<file path="config.mk">
export PLATFORM = ihp-sg13g2
export DESIGN_NAME = fifo_ram_controller
export DESIGN_NICKNAME = d
export VERILOG_FILES = /design/src/rtl/fifo_ram_controller.sv
export SDC_FILE = /design/constraint.sdc
export NUM_CORES = 1
export LEC_CHECK = 0
export ABC_AREA = 0
export BUFFER_PORTS_ARGS = -buffer_cell sg13g2_buf_2
export CORE_AREA = 18 18 81 84
export CTS_BUF_LIST = sg13g2_buf_16
export CTS_CLUSTER_SIZE = 5
export DETAILED_ROUTE_END_ITERATION = 16
export DIE_AREA = 0 0 99 102
export PLACE_DENSITY = 0.7
export SYNTH_ARGS = -nofsm -noshare
export SYNTH_HDL_FRONTEND = slang
export SYNTH_SLANG_ARGS = --single-unit
</file>
<file path="constraint.sdc">
create_clock -name clock -period 2.8 [get_ports clock]
set_input_delay 0.28 -clock clock [delete_from_list [all_inputs] [get_ports clock]]
set_output_delay 0.28 -clock clock [all_outputs]
set_load 0.05 [all_outputs]
</file>
<file path="src/rtl/fifo_ram_controller.sv">
// First-word-fall-through FIFO controller driving an external simple dual-port RAM.
// Optional sticky overflow/underflow outputs: define FIFO_RAM_CONTROLLER_ERROR_FLAGS_EN.
module fifo_ram_controller #(
  parameter int unsigned WIDTH         = 8,
  parameter int unsigned DEPTH         = 16,
  parameter int unsigned ADDRESS_WIDTH = $clog2(DEPTH)
) (
  input  logic                     clock,
  input  logic                     reset,
  input  logic                     write_enable,
  input  logic [WIDTH-1:0]         write_data,
  output logic                     full,
  input  logic                     read_enable,
  output logic [WIDTH-1:0]         read_data,
  output logic                     empty,
  output logic [ADDRESS_WIDTH:0]   level,
  output logic                     ram_write_enable,
  output logic [ADDRESS_WIDTH-1:0] ram_write_address,
  output logic [WIDTH-1:0]         ram_write_data,
  output logic                     ram_read_enable,
  output logic [ADDRESS_WIDTH-1:0] ram_read_address,
  input  logic [WIDTH-1:0]         ram_read_data
`ifdef FIFO_RAM_CONTROLLER_ERROR_FLAGS_EN
  ,
  output logic                     overflow,
  output logic                     underflow
`endif
);

  // MSB of each pointer is the wrap bit; low bits address the RAM.
  logic [ADDRESS_WIDTH:0] r_write_pointer;
  logic [ADDRESS_WIDTH:0] r_read_pointer;
  logic                   w_write_accept;
  logic                   w_read_accept;

  always_comb begin
    empty = (r_write_pointer == r_read_pointer);
    full  = (r_write_pointer[ADDRESS_WIDTH-1:0] == r_read_pointer[ADDRESS_WIDTH-1:0]) &&
            (r_write_pointer[ADDRESS_WIDTH] != r_read_pointer[ADDRESS_WIDTH]);
    level = r_write_pointer - r_read_pointer;

    w_write_accept = write_enable && !full;
    w_read_accept  = read_enable && !empty;

    // RAM write is suppressed while reset is held so nothing lands during the reset edge.
    ram_write_enable  = w_write_accept && !reset;
    ram_write_address = r_write_pointer[ADDRESS_WIDTH-1:0];
    ram_write_data    = write_data;

    ram_read_enable  = !empty;
    ram_read_address = r_read_pointer[ADDRESS_WIDTH-1:0];
    read_data        = empty ? '0 : ram_read_data;
  end

  always_ff @(posedge clock) begin
    if (reset) begin
      r_write_pointer <= '0;
      r_read_pointer  <= '0;
    end else begin
      if (w_write_accept) r_write_pointer <= r_write_pointer + 1'b1;
      if (w_read_accept)  r_read_pointer  <= r_read_pointer + 1'b1;
    end
  end

`ifdef FIFO_RAM_CONTROLLER_ERROR_FLAGS_EN
  logic r_overflow;
  logic r_underflow;

  always_ff @(posedge clock) begin
    if (reset) begin
      r_overflow  <= 1'b0;
      r_underflow <= 1'b0;
    end else begin
      if (write_enable && full)  r_overflow  <= 1'b1;
      if (read_enable && empty)  r_underflow <= 1'b1;
    end
  end

  assign overflow  = r_overflow;
  assign underflow = r_underflow;
`endif

endmodule
</file>
== Yosys cells after proc, flatten, opt, wreduce, memory -nomap -nowiden ==
Index checks and enable logic that the tools add are counted.

* Register bits after elaboration: 10
* Word-level logic and storage cells: 16
* Input port bits: 20

* Muxes and demuxes: 1
* Equal/unequal tests: 3
* Reduce and logical (&&, ||, !) cells: 7
* Add/subtract/negate cells: 3

{| class="wikitable"
|+ Operators with widths
! kind !! number
|-
| 5-bit by 1-bit adder with 5-bit output, second input constant || 2
|-
| 8-bit 2-to-1 mux || 1
|-
| 5-bit equality test || 1
|-
| 5-bit subtractor || 1
|-
| 4-bit equality test || 1
|-
| 1-bit logical AND || 4
|-
| 1-bit zero test || 3
|-
| 1-bit inequality test || 1
|}

== Longest topological paths before layout ==
Gate-level depths: netlist of the first run.

* Depth after elaboration: 5
* Depth in mapped cells: 6

== Worst setup path after synthesis of the first run ==
OpenSTA, ideal clock, no wires.

* Kind: reg2out
* Start point: register r_read_pointer[0]
* End point: output port ram_write_enable
* Arrival: 1.592 ns
* Cell stages (with the launch flop): 7
* Required time: 2.520 ns
* Slack: 0.928 ns
* Cell sequence: dfrbpq_1 > buf_4 > xor2_1 > nor4_2 > and2_1 > nand2b_2 > nor2_1

* Longest elaborated chain between the ends: 5

{| class="wikitable"
|+ Ends and longest elaborated chain
! what !! RTL line !! RTL
|-
| from (decl) || 32 || <nowiki>logic [ADDRESS_WIDTH:0] r_read_pointer;</nowiki>
|-
| from (signal assigned) || 61 || <nowiki>if (w_read_accept) r_read_pointer <= r_read_pointer + 1'b1;</nowiki>
|-
| 4-bit equality test || 38 || <nowiki>full = (r_write_pointer[ADDRESS_WIDTH-1:0] == r_read_pointer[ADDRESS_WIDTH-1:0]) &&</nowiki>
|-
| 1-bit logical AND || 38 ||
|-
| net full || 12 || <nowiki>output logic full,</nowiki>
|-
| 1-bit zero test || 42 || <nowiki>w_write_accept = write_enable && !full;</nowiki>
|-
| 1-bit logical AND || 42 ||
|-
| 1-bit logical AND || 46 || <nowiki>ram_write_enable = w_write_accept && !reset;</nowiki>
|-
| to (decl) || 17 || <nowiki>output logic ram_write_enable,</nowiki>
|}

The timed path passes the listed nets, and every way through them passes these cells.

== Final worst setup path of the first run ==
* Start point: register r_read_pointer[2]
* End point: output port read_data[0]

* Longest elaborated chain between the ends: 2

{| class="wikitable"
|+ Ends and longest elaborated chain
! what !! RTL line !! RTL
|-
| 5-bit equality test || 37 || <nowiki>empty = (r_write_pointer == r_read_pointer);</nowiki>
|-
| 8-bit 2-to-1 mux || 52 || <nowiki>read_data = empty ? '0 : ram_read_data;</nowiki>
|-
| to (decl) || 14 || <nowiki>output logic [WIDTH-1:0] read_data,</nowiki>
|}

Every way passes these cells.

==> reports/results.tsv, run 1 <==
stage	metric	value	unit
run_status	status	finished, final reports clean	
clocking	htree_levels	1	
timing	rsz0062_at_grt	no	
clocking	cts_resized	0	
floorplanning	rows	17	
timing	finalMaxSlewViolations	0	
timing	max_slew.worst_pin.slew	302.9	ps
place	io_buffer_count	36	
setup_path	cp-start-kind	register	
floorplanning	core_area	4010	sq um
route	vias	726	
grt	grt_usage	4.328	%
floorplanning	nWellTaps	0	
layout	nFillCells	245	
grt	overflow	0	
floorplanning	die_w	99	um
floorplanning	start_util	38.19	%
run	drv_cap	0	
power	p_leak	143.2	nW
route	wl_per_cell	20.87	um
clocking	clock-sinks	10	
grt	grt_pass1_wl	4.737	mm
power	power_density	359.9	nW/um^2
floorplanning	die_area	10100	sq um
power	total_power	0.0006856	W
timing	drv_fanout	0	
place	gp_congestion	0.4508	
timing	final-hold-violation-count	0	
grt	grt_max_degree	9	
clocking	cts_tree	built	
setup_path	crit_type	register to primary output	
timing	relSlewSlack	87.92	%
clocking	numCtsBuffers	3	
floorplanning	die_h	102	um
setup_path	cp-end-kind	primary output	
route	drt_iter0_drc	60	
clocking	path_clk_slew	20	ps
clocking	clk_latency	120	ps
logic_synthesis	avgSynthCellArea	13.55	sq um
clocking	ctsHoldBuffers	0	
setup_path	cp_max_fo	8	
logic_synthesis	synthCells	113	
layout	fin_nets	168	
floorplanning	ios	53	
route	viasPerCell	4.973	
timing	max_freq	577.6	MHz
clocking	cts_setup_buffers	0	
grt	grt_pass1_vias	741	
clocking	clock_path_buffers	2	
route	drcViolationCount	0	
logic_synthesis	yosysUniqueCellTypes	23	
layout	regArea	489.9	sq um
layout	multiInputGateArea	829.2	sq um
timing	fin_crit_sh	61.83	%
power	peakVddDrop	0.002177	V
grt	metal3_usage	4.868	%
grt	top_usage_layer	Metal2	
route	antenna_left	0	
timing	finalSetupTns	0	ps
place	dp_hpwl	2.551	mm
timing	period_minus_slack	1731	ps
layout	drive_above_1_share	28.77	%
timing	setup_viol	0	
logic_synthesis	syn_area	1531	sq um
route	firstDrtPassIters	4	
clocking	root_buffer	buf_16	
logic_synthesis	ys_warn_count	1	
grt	use_metal4	0	%
logic_synthesis	ys_seq_area_share	31.99	%
worst_hold_path	min_path_type	primary input to register	
setup_path	arrival	1450	ps
timing	fin_skew	0.8334	ps
layout	area_growth_syn_to_layout	24.41	%
setup_path	crit_required	2520	ps
route	drt-total-wl	3.047	mm
grt	antenna_found_initial	0	
layout	diodes	0	
logic_synthesis	ys_ff_latch	10	
grt	use_metal2	13.35	%
state kept, by name (all words and copies together) (netlist names):
register / count
r_read_pointer: 5
r_write_pointer: 5
worst max-delay path, stage by stage, from the launching register on:
cell      delay (ps)
dfrbpq_1         280
xor2_1           160
nor4_2           220
buf_1            200
nand2_2           90
buf_1            140
and2_1           100
buf_2            140
cells in the mapped netlist:
cell type	count	area, sq um
tiehi	1	7.258
nor4_2	1	21.77
nand3_1	3	27.22
buf_4	1	14.52
or2_1	1	9.072
nand2b_1	2	18.14
inv_1	4	21.77
dfrbpq_1	10	489.9
xor2_1	5	72.58
mux2_1	2	36.29
nand4_1	3	32.66
nand2_1	4	29.03
a22oi_1	2	21.70
nand2_2	1	10.89
o21ai_1	1	9.072
buf_16	1	45.36
and2_1	10	90.72
nor2_1	14	101.6
nand2b_2	1	14.52
xnor2_1	13	188.7
a21oi_1	10	90.72
buf_1	17	123.4
nor2b_1	6	54.43
final timing paths:
path	start	end	slack [ps]	cells past startpoint
worst min-delay path	reset	r_write_pointer[1]$_SDFFE_PP0P_	340	2
worst max register to register	r_read_pointer[2]$_SDFFE_PP0P_	r_write_pointer[0]$_SDFFE_PP0P_	1430	6
worst max-delay path	r_read_pointer[2]$_SDFFE_PP0P_	read_data[0]	1070	7
worst min register to register	r_read_pointer[4]$_SDFFE_PP0P_	r_read_pointer[4]$_SDFFE_PP0P_	350	2
power breakdown:
part           internal (W)  total (W)  switching (W)
clock              0.000156   0.000202      0.0000462
sequential         0.000205   0.000215     0.00000984
combinational     0.0000802   0.000269       0.000189
area by class of cell:
type | instances | share of cell area [%]
Clock buffer | 3 | 7.143
Inverter | 4 | 1.143
Multi-Input combinational cell | 79 | 43.52
Sequential cell | 10 | 25.71
Tie cell | 10 | 3.810
Timing Repair Buffer | 40 | 18.67
through the flow:
step / util (%) / setup slack [ps] / hold slack, ps / cell area (sq um) / std cells
6_report: 47.51 / 1069 / 336.5 / 1905 / 146
5_1_grt: 47.51 / 933.0 / 340.9 / 1905 / 146
4_1_cts: 47.51 / 1060 / 330.0 / 1905 / 146
3_5_place_dp: 44.12 / 1200 / 346.7 / 1769 / 143
3_3_place_gp: 44.12 / 1254 / 346.1 / 1769 / 143
2_1_floorplan: - / 928.2 / 327.8 / 1597 / 122
cell usage in the layout, fill, tap and decap left out, types with 3 or more instances in the layout:
master     n
xnor2_1   13
buf_16     3
nand3_1    3
xor2_1     5
nand2_1    4
inv_1      4
nor2_1    14
tiehi     10
nand4_1    3
dfrbpq_1  10
buf_1      4
buf_2     36
a21oi_1   10
nor2b_1    6
and2_1    10
cells by family (layout without fill, tap and decap cells):
kind of cell / Yosys count / in the layout / share of synthesized area (%)
AO/OA/AOI/OAI: 13 / 13 / 7.934
XOR/XNOR: 18 / 18 / 17.06
buffers and inverters: 23 / 47 / 13.39
flip-flops: 10 / 10 / 31.99
multiplexers: 2 / 2 / 2.370
other: 1 / 10 / 0.4740
AND/OR/NAND/NOR: 46 / 46 / 26.78
per-layer routing:
metal | part of all wire, % | wire [um] | up-vias
Metal2 | 66 | 2012 | 311
Metal5 | 0 | 0 | -
Metal1 | - | - | 411
Metal4 | 0.49 | 15 | 0
Metal3 | 33 | 1019 | 4
Note: power is estimated with default switching activity, not from simulation.
==> run 2, diff against run 1 <==
- clock period: 2.8 -> 1.65 ns (I/O delays scaled with it)
==> run 2 against run 1 <==
Largest cell class unchanged. Utilization is 0.27 points higher. Global-route usage is 0.13 points higher. Worst setup slack worse by 930 ps. Via count is 3.7% higher. Count of clock-buffer cells in the layout stayed put. Non-clock buffer count is 1 higher. Largest power group unchanged. Critical path depth is 1 lower. Clock skew hardly changed. Sequential power is 69% higher. Die area stayed put. Sequential share of layout area is 0.15 points lower.
==> reports/results.tsv, run 2 (same netlist as run 1, synthesis figures left out) <==
stage	metric	value	unit	change
setup_path	cp-start-kind	register		
layout	final_cells	147		+0.68%
timing	period_minus_slack	1507	ps	
route	drt_iter0_drc	59		-1.7%
layout	area_growth_syn_to_layout	25.12	%	
power	power_density	606.0	nW/um^2	+68%
setup_path	worstRegToRegCells	6		unchanged
route	drcViolationCount	0		unchanged
clocking	numCtsBuffers	3		unchanged
worst_hold_path	min_path_type	primary input to register		
layout	drive_above_1_share	29.25	%	+0.48 points
timing	finalSetupTns	0	ps	unchanged
floorplanning	ios	53		unchanged
place	io_buffer_count	36		unchanged
setup_path	cp_max_fo	8		unchanged
floorplanning	core_area	4010	sq um	unchanged
run_status	status	finished, final reports clean		
clocking	clock_path_buffers	2		unchanged
worst_hold_path	hold_path_depth	2		unchanged
layout	most-common-layout-cells	buf_2, xnor2_1, nor2_1		
clocking	clock-sinks	10		unchanged
worst_hold_path	whs_endpoint	r_write_pointer[2]$_SDFFE_PP0P_		
place	post_dp_cell_area	1780	sq um	+0.62%
route	wl_metal4	31	um	+110%
setup_path	ff2ff_setup_slack	300	ps	-1130 ps
setup_path	r2r_end	r_write_pointer[4]$_SDFFE_PP0P_		
route	vias	753		+3.7%
setup_path	crit_required	1480	ps	-1040 ps
timing	final-hold-violation-count	0		unchanged
timing	rsz0062_at_grt	no		
timing	max_slew.worst_pin.slew	283.8	ps	-19.18 ps
place	dp_hpwl	2.643	mm	+3.6%
route	dr_wl_metal3	1.075	mm	+5.5%
grt	grt_usage	4.453	%	+0.13 points
timing	fin_crit_sh	91.35	%	
grt	grt_max_degree	9		unchanged
place	gp_congestion	0.4825		+7.0%
floorplanning	rows	17		unchanged
place	dp_slack	284.4	ps	-916.0 ps
worst_hold_path	min_from	reset		
clocking	ctsHoldBuffers	0		unchanged
layout	reg_top3	r_read_pointer (5), r_write_pointer (5)		
run	drv_cap	0		unchanged
timing	setup_viol	0		unchanged
clocking	htree_levels	1		unchanged
layout	final_common_cell	buf_2		
setup_path	crit_type	register to primary output		
timing	max_freq	663.5	MHz	
route	antenna_left	0		unchanged
layout	fin_area	1916	sq um	+0.57%
layout	diodes	0		unchanged
setup_path	arrival	1340	ps	-110 ps
grt	overflow	0		unchanged
floorplanning	die_h	102	um	unchanged
layout	fin_nets	169		+0.60%
route	drt-total-wl	3.143	mm	+3.2%
timing	drv_fanout	0		unchanged
clocking	cts_setup_buffers	0		unchanged
clocking	cts_resized	0		unchanged
clocking	path_clk_slew	20	ps	about the same
timing	finalMaxSlewViolations	0		unchanged
clocking	cts_tree	built		
timing	fin_skew	0.6483	ps	-0.1851 ps
timing	relSlewSlack	88.68	%	+0.76 points
clocking	root_buffer	buf_16		
power	peakVddDrop	0.003369	V	+55%
setup_path	cp-end-kind	primary output		
route	wl_metal2	2.035	mm	+1.1%
floorplanning	die_w	99	um	unchanged
setup_path	timing.rr.start	r_read_pointer[2]$_SDFFE_PP0P_		
grt	grt_pass1_wl	4.852	mm	+2.4%
clocking	clk_latency	120	ps	about the same
route	viasPerCell	5.122		+3.0%
route	wl_per_cell	21.38	um	+2.4%
floorplanning	start_util	38.19	%	unchanged
route	firstDrtPassIters	4		unchanged
power	p_leak	139.4	nW	-2.6%
grt	antenna_found_initial	0		unchanged
timing	hold_ws	214.4	ps	-122.1 ps
grt	grt_pass1_vias	753		+1.6%
floorplanning	nWellTaps	0		unchanged
place	placed_cells	144		+0.70%
timing	setup_ws	142.8	ps	-926.0 ps
floorplanning	die_area	10100	sq um	unchanged
==> run 2: final cells by class <==
cell class                 instances  area (sq um)
sequential                        10         489.9
timing repair buffer              41         362.9
inverter                           4         21.77
clock buffer                       3         136.1
fill                             255          2094
tie                               10         72.58
multi-input combinational         79         832.8
==> run 2: stage by stage <==
step / power, W / utilization, %
after floorplan: 0.0007310 / -
after global placement: 0.0008207 / 44.39
after detailed placement: 0.0008252 / 44.39
after CTS: 0.001170 / 47.78
after global routing: 0.001207 / 47.78
final: 0.001161 / 47.78
==> run 2: power by group <==
part / internal [W] / total [W] / switching (W)
Clock: 0.000264 / 0.000339 / 0.0000747
Combinational: 0.000136 / 0.000458 / 0.000322
Sequential: 0.000348 / 0.000364 / 0.0000166
==> run 2: critical path: stages (launching register included) <==
cell      delay (ps)
dfrbpq_1         270
xor2_1           160
nor4_2           300
nand2_2          120
buf_1            140
and2_1           100
buf_2            130
==> run 2: how the worst max path moves through the flow <==
stage | startpoint | endpoint | slack [ps] | depth (start not counted)
after detailed placement | r_write_pointer[1]$_SDFFE_PP0P_ | read_data[4] | 280 | 6
after CTS | r_write_pointer[1]$_SDFFE_PP0P_ | read_data[0] | 150 | 6
after global placement | r_read_pointer[0]$_SDFFE_PP0P_ | level[4] | 310 | 6
after global routing | r_read_pointer[2]$_SDFFE_PP0P_ | read_data[0] | 30 | 6
final | r_read_pointer[2]$_SDFFE_PP0P_ | read_data[6] | 140 | 6
after floorplan | r_read_pointer[0]$_SDFFE_PP0P_ | empty | -20 | 5
==> run 2: layer usage <==
layer / share of wire (%) / vias up / global-route usage [%]
Metal2: 65 / 326 / 13.40
Metal5: 0 / - / 0
Metal4: 0.99 / 0 / 0
Metal3: 34 / 12 / 5.277
Metal1: - / 415 / -
==> run 3, diff against run 2 <==
- BUFFER_PORTS_ARGS: -buffer_cell sg13g2_buf_2 -> -buffer_cell sg13g2_buf_1
==> run 3 against run 2 <==
Clock power about the same. Combinational power down 3%. Non-clock buffer count increased by 3. Largest power group unchanged.
==> reports/results.tsv, run 3 (same netlist as run 1, synthesis figures left out) <==
stage	metric	value	unit	change
floorplanning	die_w	99	um	unchanged
place	gp_congestion	0.4532		-6.1%
timing	relSlewSlack	90.66	%	+2.0 points
timing	setup_ws	183.1	ps	+40.33 ps
layout	drive_above_1_share	6.000	%	-23 points
setup_path	cp-start-kind	register		
timing	fin_crit_sh	88.90	%	-2.4 points
clocking	path_clk_slew	20	ps	about the same
timing	final-hold-violation-count	0		unchanged
run	drv_cap	0		unchanged
grt	grt_pass1_vias	717		-4.8%
route	firstDrtPassIters	4		unchanged
layout	fin_nets	172		+1.8%
setup_path	arrival	1300	ps	-40 ps
grt	overflow	0		unchanged
layout	diodes	0		unchanged
floorplanning	rows	17		unchanged
route	vias	789		+4.8%
layout	reg_top3	r_read_pointer (5), r_write_pointer (5)		
grt	grt_usage	4.380	%	-0.073 points
layout	most-common-layout-cells	buf_1, xnor2_1, nor2_1		
timing	max_freq	681.7	MHz	+2.7%
route	drt_iter0_drc	124		+110%
place	dp_hpwl	2.753	mm	+4.2%
grt	grt_max_degree	9		unchanged
timing	finalSetupTns	0	ps	unchanged
worst_hold_path	min_path_type	primary input to register		
setup_path	cp_max_fo	8		unchanged
power	power_density	611.4	nW/um^2	+0.89%
clocking	numCtsBuffers	3		unchanged
setup_path	cp-end-kind	primary output		
timing	period_minus_slack	1467	ps	-40.33 ps
route	drt-total-wl	3.223	mm	+2.5%
timing	fin_skew	0.9345	ps	+0.2861 ps
floorplanning	die_area	10100	sq um	unchanged
power	peakVddDrop	0.002490	V	-26%
power	p_leak	139.9	nW	+0.30%
grt	grt_pass1_wl	4.903	mm	+1.1%
route	antenna_left	0		unchanged
floorplanning	nWellTaps	0		unchanged
power	swShare	36.55	%	+0.99 points
setup_path	ff2ff_setup_slack	270	ps	-30 ps
power	power_frac_comb	38.5	%	-1.0 points
route	wl_per_cell	21.49	um	+0.49%
timing	finalMaxSlewViolations	0		unchanged
timing	hold_ws	251.9	ps	+37.51 ps
floorplanning	start_util	38.19	%	unchanged
clocking	clock_path_buffers	2		unchanged
timing	setup_viol	0		unchanged
layout	final_common_cell	buf_1		
place	placed_cells	145		+0.69%
layout	final_cells	150		+2.0%
route	drcViolationCount	0		unchanged
run_status	status	finished, final reports clean		
timing	rsz0062_at_grt	no		
place	dp_slack	227.1	ps	-57.30 ps
layout	finish.utilization	46.88	%	-0.91 points
place	io_buffer_count	36		unchanged
floorplanning	die_h	102	um	unchanged
timing	drv_fanout	0		unchanged
power	p_clk_share	29.8	%	+0.6 points
layout	area_growth_syn_to_layout	22.75	%	
route	viasPerCell	5.260		+2.7%
floorplanning	ios	53		unchanged
clocking	cts_tree	built		
setup_path	crit_type	register to primary output		
power	power_switching	0.0004201	W	+1.7%
setup_path	crit_required	1480	ps	about the same
timing	max_slew.worst_pin.slew	234.2	ps	-49.52 ps
floorplanning	core_area	4010	sq um	unchanged
power	p_int	0.0007290	W	-2.5%
clocking	clk_latency	120	ps	about the same
clocking	clock-sinks	10		unchanged
power	seqPwrFrac	31.7	%	+0.3 points
clocking	htree_levels	1		unchanged
grt	antenna_found_initial	0		unchanged
clocking	root_buffer	buf_16		
==> run 3: cell types whose count changed in the layout (fill, tap and decap cells not counted), sizes merged <==
cell / delta
buf: +3
==> run 3: layout make-up <==
type / count / area, sq um
Inverter: 4 / 21.77
Sequential cell: 10 / 489.9
Fill cell: 257 / 2130
Multi-Input combinational cell: 79 / 838.3
Timing Repair Buffer: 44 / 321.1
Clock buffer: 3 / 136.1
Tie cell: 10 / 72.58
==> run 3: timing repair <==
| item | in CTS | in global routing |
|---|---|---|
| resized for setup | 0 | 2 |
| hold buffers | 0 | 0 |
| setup endpoints to repair | 0 | 9 |
| endpoints found under the hold margin | 0 | 0 |
| setup buffers | 0 | 2 |
==> run 3: path summary, 6_finish.rpt <==
check	from	to	depth (start not counted)
setup / recovery	r_read_pointer[0]$_SDFFE_PP0P_	read_data[1]	6
hold / removal	reset	r_write_pointer[2]$_SDFFE_PP0P_	2
setup reg to reg	r_read_pointer[0]$_SDFFE_PP0P_	r_write_pointer[4]$_SDFFE_PP0P_	7
hold reg to reg	r_read_pointer[4]$_SDFFE_PP0P_	r_read_pointer[4]$_SDFFE_PP0P_	2
==> run 3: power groups by stage <==
| stage | Sequential, W | Combinational, W | Clock (W) |
|---|---|---|---|
| 3_3_place_gp | 0.000365 | 0.000422 | 0 |
| 2_1_floorplan | 0.000357 | 0.000374 | 0 |
| 6_report | 0.000364 | 0.000443 | 0.000342 |
| 3_5_place_dp | 0.000366 | 0.000431 | 0 |
| 5_1_grt | 0.000367 | 0.000471 | 0.000358 |
| 4_1_cts | 0.000363 | 0.000432 | 0.000346 |
==> run 3: routing by layer <==
layer	track usage [%]	routed length [um]	up-vias
Metal4	0	160	0
Metal2	13.40	2041	337
Metal5	0	0	-
Metal1	-	-	419
Metal3	5.017	1022	33
==> run 3: critical path: stages, from the launching register on <==
cell and delay [ps]:
dfrbpq_1 270, xor2_1 140, nor4_2 240, nand2_2 100, buf_1 130, and2_1 100
buf_1 180
==> run 3: through the flow <==
step | total power, W | cell area (sq um)
2_1_floorplan | 0.0007310 | 1600
3_3_place_gp | 0.0007870 | 1722
3_5_place_dp | 0.0007964 | 1722
4_1_cts | 0.001141 | 1858
5_1_grt | 0.001195 | 1880
6_report | 0.001149 | 1880
